===== config.mk =====
export PLATFORM = asap7
export DESIGN_NAME = dm_store_buffer
export DESIGN_NICKNAME = d
export VERILOG_FILES = /design/src/rtl/dm_store_buffer.sv
export SDC_FILE = /design/constraint.sdc
export NUM_CORES = 2
export LEC_CHECK = 0
export ABC_AREA = 1
export BUFFER_PORTS_ARGS = -buffer_cell BUFx2_ASAP7_75t_R
export CORE_ASPECT_RATIO = 1.75
export CORE_MARGIN = 2.5
export CORE_UTILIZATION = 35
export CORNER = BC
export DETAILED_ROUTE_END_ITERATION = 10
export HOLD_SLACK_MARGIN = 6.0
export PLACE_DENSITY = 0.61
export SLEW_MARGIN = 10
export SYNTH_ARGS = -nofsm -noshare
export SYNTH_HDL_FRONTEND = slang
export SYNTH_SLANG_ARGS = --single-unit

===== constraint.sdc =====
# times in ps, capacitances in fF
create_clock -name clk -period 1240 [get_ports clk]
set_clock_uncertainty 15 [all_clocks]
set_input_delay 62 -clock clk [delete_from_list [all_inputs] [get_ports clk]]
set_output_delay 62 -clock clk [all_outputs]
set_load 1 [all_outputs]

===== src/rtl/dm_store_buffer.sv =====
// dm_store_buffer: in-order store queue between the MEM stage and data memory.
// Stores are buffered and drained through a valid/ready write port. Loads are
// answered combinationally, forwarding from the youngest buffered store to the
// same doubleword, else from memory read data.
//
// Drain handshake: mem_wr_valid/mem_wr_addr/mem_wr_data describe the head entry.
// A transfer happens at a rising edge where mem_wr_valid && mem_wr_ready. While
// valid is high and ready is low, addr/data hold steady. Valid only falls after
// a transfer empties the buffer, or on reset.
module dm_store_buffer #(
  parameter int N     = 64,
  parameter int DEPTH = 4
) (
  input  logic         clk,
  input  logic         reset,
  input  logic [N-1:0] DM_addr,
  input  logic [N-1:0] DM_writeData,
  input  logic         DM_writeEnable,
  input  logic         DM_readEnable,
  output logic [N-1:0] DM_readData,
  output logic [N-1:0] mem_rd_addr,
  input  logic [N-1:0] mem_rd_data,
  output logic         mem_wr_valid,
  output logic [N-1:0] mem_wr_addr,
  output logic [N-1:0] mem_wr_data,
  input  logic         mem_wr_ready,
  output logic         sb_full,
  output logic         sb_empty,
  output logic         sb_overflow
);

  localparam int PW = $clog2(DEPTH);
  localparam int CW = PW + 1;
  localparam int AW = N - 3;

  // Entry storage: doubleword address and data.
  logic [AW-1:0] entryAddr [DEPTH];
  logic [N-1:0]  entryData [DEPTH];

  // Pointers and count carry one extra bit.
  logic [CW-1:0] rdPtr;
  logic [CW-1:0] wrPtr;
  logic [CW-1:0] count;
  logic [PW-1:0] rdIdx;
  logic [PW-1:0] wrIdx;

  logic          enq;
  logic          deq;
  logic          overflowReg;

  logic          fwdHit;
  logic [N-1:0]  fwdData;
  logic [PW-1:0] slot;

  // Load-enable is informational only; the datapath ignores the result when idle.
  logic          unusedReadEnable;
  assign unusedReadEnable = DM_readEnable;

  assign rdIdx = rdPtr[PW-1:0];
  assign wrIdx = wrPtr[PW-1:0];

  assign sb_empty     = (count == '0);
  assign sb_full      = (count == CW'(DEPTH));
  assign sb_overflow  = overflowReg;

  assign mem_wr_valid = !sb_empty;
  assign mem_wr_addr  = {entryAddr[rdIdx], 3'b000};
  assign mem_wr_data  = entryData[rdIdx];
  assign mem_rd_addr  = DM_addr;

  // A full buffer still accepts a store when the head drains at the same edge.
  assign deq = mem_wr_valid && mem_wr_ready;
  assign enq = DM_writeEnable && (!sb_full || deq);

  // Queue state: entries, pointers, count and the sticky overflow flag.
  always_ff @(posedge clk or posedge reset) begin
    if (reset) begin
      for (int i = 0; i < DEPTH; i++) begin
        entryAddr[i] <= '0;
        entryData[i] <= '0;
      end
      rdPtr       <= '0;
      wrPtr       <= '0;
      count       <= '0;
      overflowReg <= 1'b0;
    end else begin
      if (enq) begin
        entryAddr[wrIdx] <= DM_addr[N-1:3];
        entryData[wrIdx] <= DM_writeData;
        wrPtr            <= wrPtr + CW'(1);
      end
      if (deq) begin
        rdPtr <= rdPtr + CW'(1);
      end
      case ({enq, deq})
        2'b10:   count <= count + CW'(1);
        2'b01:   count <= count - CW'(1);
        default: count <= count;
      endcase
      if (DM_writeEnable && !enq) begin
        overflowReg <= 1'b1;
      end
    end
  end

  // Forwarding search from oldest to youngest; the last match wins. The head
  // is included even in the cycle it drains, since state changes only at the edge.
  always_comb begin
    fwdHit  = 1'b0;
    fwdData = '0;
    slot    = '0;
    for (int i = 0; i < DEPTH; i++) begin
      slot = rdIdx + PW'(i);
      if ((CW'(i) < count) && (entryAddr[slot] == DM_addr[N-1:3])) begin
        fwdHit  = 1'b1;
        fwdData = entryData[slot];
      end
    end
  end

  // Load result: buffered data when a store to the doubleword is pending.
  assign DM_readData = fwdHit ? fwdData : mem_rd_data;

endmodule


After elaboration in Yosys (flattened, before gate mapping):

Index checks and enable logic that the tools add are counted.

* register bits after elaboration: 510
* bits of input ports: 197
* output and inout bits: 260
* word-level logic and storage cells: 95

* add/sub/neg operators: 7
* magnitude comparators: 10
* eq/ne operators: 7
* mux-type cells: 40
* bitwise operators: 5
* reductions and logical operators: 14

Operators with widths (count)
* 2-to-1 mux 64 bit: 14
* 2-to-1 mux 61 bit: 9
* binary-select mux 64 bit (select 2 bit): 4
* binary-select mux 61 bit (select 2 bit): 4
* bitwise mux 256 bit: 1
* bitwise mux 244 bit: 1
* equality test 61 bit: 4
* demux 64 bit (select 2 bit): 1
* demux 61 bit (select 2 bit): 1
* greater-or-equal comparator 3 bit, second input constant: 5
* inverter 2 -> 3 bit: 5
* adder 3 x 1 -> 3 bit, second input constant: 3
* logical AND 1 bit: 8
* less-than comparator 1 x 3 -> 1 bit, first input constant: 2
* less-than comparator 2 x 3 -> 1 bit, first input constant: 2
* case mux 3 bit (2 select lines): 1
* adder 2 bit, second input constant: 2
* 2-to-1 mux 1 bit: 4
* equality test 3 bit, second input constant: 1
* zero test 1 bit: 3
* zero test 3 bit: 1
* less-than comparator 3 x 1 -> 1 bit, second input constant: 1
* subtractor 3 x 1 -> 3 bit, second input constant: 1
* adder 2 x 1 -> 2 bit, second input constant: 1
* 4 further kinds: 4

Depth between registers and ports, before layout:

* word-level depth: 11
* mapped depth: 21
* gate-level depth less buffers: 17

Worst setup path after synthesis:

No wires, ideal clock.

* path kind: register -> output
* start point: register rdPtr[0]
* end point: output port DM_readData[10]
* arrival: 340.9 ps
* data required time: 1163.0 ps
* slack: 822.1 ps
* stages on the path, launching flop included: 21
* path buffers: 6
* cells stage by stage: DFFASRHQNx1 BUFx4f INVx3 BUFx6f BUFx4f BUFx3 BUFx3 NOR2x1 OAI21x1 AOI21x1 NOR2x1 NAND2x1 NOR2x1 NAND2x1 NOR2x1 NAND2x1 OAI21x1 NOR2x2 BUFx3 AOI21x1 NAND2x1

* cells in the longest elaborated chain, start to end: 11
* elaborated cells on any way between the ends: 48
* classes of those cells: add/sub (3); eq/ne (4); mux (33); bitwise (4); reduce/logical (4)

Ends and longest elaborated chain
* start, declared: line 41 `logic [CW-1:0] rdPtr;`
* start signal, assigned: line 93 `rdPtr <= rdPtr + CW'(1);`
* adder 2 x 1 -> 2 bit or inverter 2 -> 3 bit (tied branches): line 113, 114, 116
* inverter 2 -> 3 bit (not written as such) or binary-select mux 61 bit (select 2 bit) (tied branches): line 114, 116
* binary-select mux 61 bit (select 2 bit) or 2-to-1 mux 61 bit (tied branches): line 114 `if ((CW'(i) < count) && (entryAddr[slot] == DM_addr[N-1:3])) begin`
* 2-to-1 mux 61 bit (not written as such): line 114
* 2-to-1 mux 61 bit (not written as such) or equality test 61 bit (tied branches): line 114
* equality test 61 bit or logical AND 1 bit (tied branches): line 114
* logical AND 1 bit (tied with other cells): line 114
* 2-to-1 mux 64 bit or 2-to-1 mux 1 bit (tied branches) (3 in a row): line 114
* 2-to-1 mux 64 bit (*): line 122 `assign DM_readData = fwdHit ? fwdData : mem_rd_data;`
* end, declared: line 20 `output logic [N-1:0] DM_readData,`

Mark *: on every way between the ends. The rest lies on a longest branch, timed or not. The select of a mux whose other input is x is not followed.

Worst setup path after layout:

* start point: register rdPtr[0]
* end point: output port DM_readData[15]

The elaborated chain is that of the path after synthesis.

==> metrics <==
CTS clock-pin slew for the worst setup and hold paths 24 ps; post-DR wirelength/cell 3.176 um; grt total ovfl 0; cts repair resizes 0; Initial DRT Pass Iterations 4; WS Path Type flip-flop to output port; io pins 457; Iter 0 DRT Violations 1,065; Final Non-Filler Cells 9,620; Final Slew Violations 0; Post-CTS Setup Bufs 0; gpl congestion 0.7229; Seq/Total Area, Yosys 0.2151; Via-to-Cell Ratio 7.572; commonest non-fill, non-tap cell in the layout NOR2x1; fmax 1032 MHz; Reg2Reg Setup Slack 746 ps; RSZ-0062 raised after global routing no; Crit Path Max Fanout 87; Yosys reg bits 508; ANT nets after route 0; Max clock buf depth 3; maximum number of pins on one net before global-route repair 128; # nets final 9,177; H-tree depth 1; Slew HR 0.008246; FP Rows 247; vias in the first global route 66,015; fin crit share 0.7811; status completed; Port Buffers 446; worst slew pin tran 317.4 ps; TritonCTS clock tree done; Cell Area, Synth 895.1 sq um; Critical Path Sink Type output port; routed via count 72,839; final setup violation count 0; hold-fix buffers at CTS 301; Min Clock Period, post-route 968.6 ps; Syn-to-layout area delta 8.527%; Max-Cap Viols 0; placed cell count 9,257; Lkg Pwr 520.4 nW; Die Wd 43.23 um; yosys warns 1; Total Routed Length 30.55 mm; first-pass GRT wire length 42.58 mm; clock sinks 508; share of layout cells above drive strength 1 0.1507; Final TNS setup 0 ps; synthesized area per cell 0.1089 sq um; initial core utilization 0.3516; Clock Latency Late Sink 77 ps; full die area 3108 sq um; Detail Placement HPWL 23.71 mm; post-synth cell types 33; CP required 1163 ps; CTS Root Cell BUFx16f; crit path DAT 892 ps; Startpoint Class flip-flop; worst vdd ir 4.029 mV; Die Span Y 71.90 um; CTS Buf Count 29; final hold viol count 0; ant diodes 0; Post-Syn Instances 8,221; core area 2546 sq um; worst min-delay path class input pin to flip-flop; most frequent cells in the layout NOR2x1, NAND2x1, AO21x1, BUFx2, AOI21x1; Total GRT Usage 0.1140; # DRC 0; pwr dens 10,010 nW/um^2
-- area by class of cell --
cell class,count,area (sq um)
fill,13337,1575
tie,511,22.35
sequential,508,192.6
tap,618,18.02
clock buffer,40,13.92
clock inverter,13,1.633
inverter,627,27.67
timing repair buffer,832,66.62
multi-input combinational,6471,628.7
-- synthesized netlist by cell type --
| master | instances | area, sq um |
|---|---|---|
| XOR2x2 | 46 | 7.377 |
| TIEHIx1 | 1 | 0.04374 |
| AND3x1 | 14 | 1.225 |
| AOI22x1 | 2 | 0.2916 |
| OAI21x1 | 636 | 74.18 |
| OA21x2 | 130 | 13.27 |
| BUFx5 | 1 | 0.1166 |
| BUFx4 | 9 | 0.9185 |
| BUFx3 | 109 | 9.535 |
| INVx1 | 625 | 27.34 |
| INVx3 | 1 | 0.07290 |
| NOR3x1 | 136 | 21.81 |
| AOI21x1 | 729 | 85.03 |
| BUFx6f | 3 | 0.4374 |
| NAND3x1 | 78 | 12.51 |
| NOR2x1 | 1785 | 156.2 |
| NOR2x2 | 2 | 0.2916 |
| XNOR2x1 | 1 | 0.1750 |
| BUFx4f | 8 | 0.9331 |
| OR2x2 | 6 | 0.5249 |
| OAI22x1 | 1 | 0.1458 |
| OR3x1 | 2 | 0.1750 |
| OR4x1 | 3 | 0.3062 |
| BUFx2 | 483 | 35.21 |
| AND4x1 | 18 | 1.837 |
| AOI211x1 | 4 | 0.6998 |
| DFFASRHQNx1 | 508 | 192.6 |
| AO21x1 | 887 | 77.59 |
| AND2x2 | 271 | 23.71 |
| TIELOx1 | 1 | 0.04374 |
| XOR2x1 | 1 | 0.1750 |
| INVx2 | 1 | 0.05832 |
| NAND2x1 | 1719 | 150.4 |
-- power by group --
part | internal [mW] | switching [mW] | total (mW)
combinational | 2.91 | 4.89 | 7.80
sequential | 1.02 | 0.305 | 1.33
clock | 0.344 | 0.251 | 0.594
total | 4.28 | 5.45 | 9.73
-- sequential cells by signal, summed over array words and instances (netlist names) --
| signal | cells |
|---|---|
| count | 3 |
| entryAddr | 244 |
| entryData | 256 |
| rdPtr | 2 |
| sb_overflow | 1 |
| wrPtr | 2 |
-- per-stage QoR --
| stage | cell area, sq um | power, mW | worst slack, ps | hold slack (ps) | utilization |
|---|---|---|---|---|---|
| 2_1_floorplan | 917.4 | 7.702 | 185.1 | 31.93 | - |
| 3_3_place_gp | 931.1 | 8.854 | 408.7 | 34.03 | 0.3657 |
| 3_5_place_dp | 931.1 | 8.923 | 412.4 | 34.29 | 0.3657 |
| 4_1_cts | 968.6 | 9.594 | 314.8 | 6.014 | 0.3804 |
| 5_1_grt | 971.5 | 10.02 | 248.5 | 6.764 | 0.3816 |
| 6_report | 971.5 | 9.727 | 271.4 | 10.50 | 0.3816 |
-- critical path, cell delays in order (launching register included) --
cell and delay, ps:
DFFASRHQNx1 108, BUFx6f 38, INVx11 46, BUFx3 68
NAND2x1 39, NAND2x1 17, NAND2x1 18, NAND3x1 29
INVx1 22, NOR2x1 13, NAND3x1 15, NOR3x1 23
NAND3x2 23, NOR2x2 69, BUFx6f 46, NOR2x1 19
OAI21x1 14, NAND2x1 12, BUFx2 17
-- layer usage --
metal	GRT usage	up-vias	wire length, um
M5	0.05897	20	2563
M2	0.2108	40748	8887
M1	-	27114	-
M6	0.00001997	18	2
M4	0.02819	629	3210
M3	0.2507	4310	15730
M7	0.005123	-	163
-- path summary, 6_finish.rpt --
check	startpoint	to	cells after the start
max	rdPtr[0]	DM_readData[15]	18
min	DM_writeData[49]	entryData[241]	4
max reg2reg	count[2]	entryAddr[174]	9
min reg2reg	entryData[138]	entryData[138]	2
max in group asynchronous	reset	entryAddr[131]	6
min in group asynchronous	reset	entryData[229]	4
-- cells by family after synthesis --
group                     count (synthesis)  synth area share
and+or+nand+nor                        4034            0.4121
xor gates and xnor gates                 48          0.008633
buffers and inverters                  1240           0.08336
AOI/OAI and AO/OA                      2389            0.2806
DFF                                     508            0.2151
other                                     2        0.00009773
No activity file was read; power rests on OpenSTA's default activity.
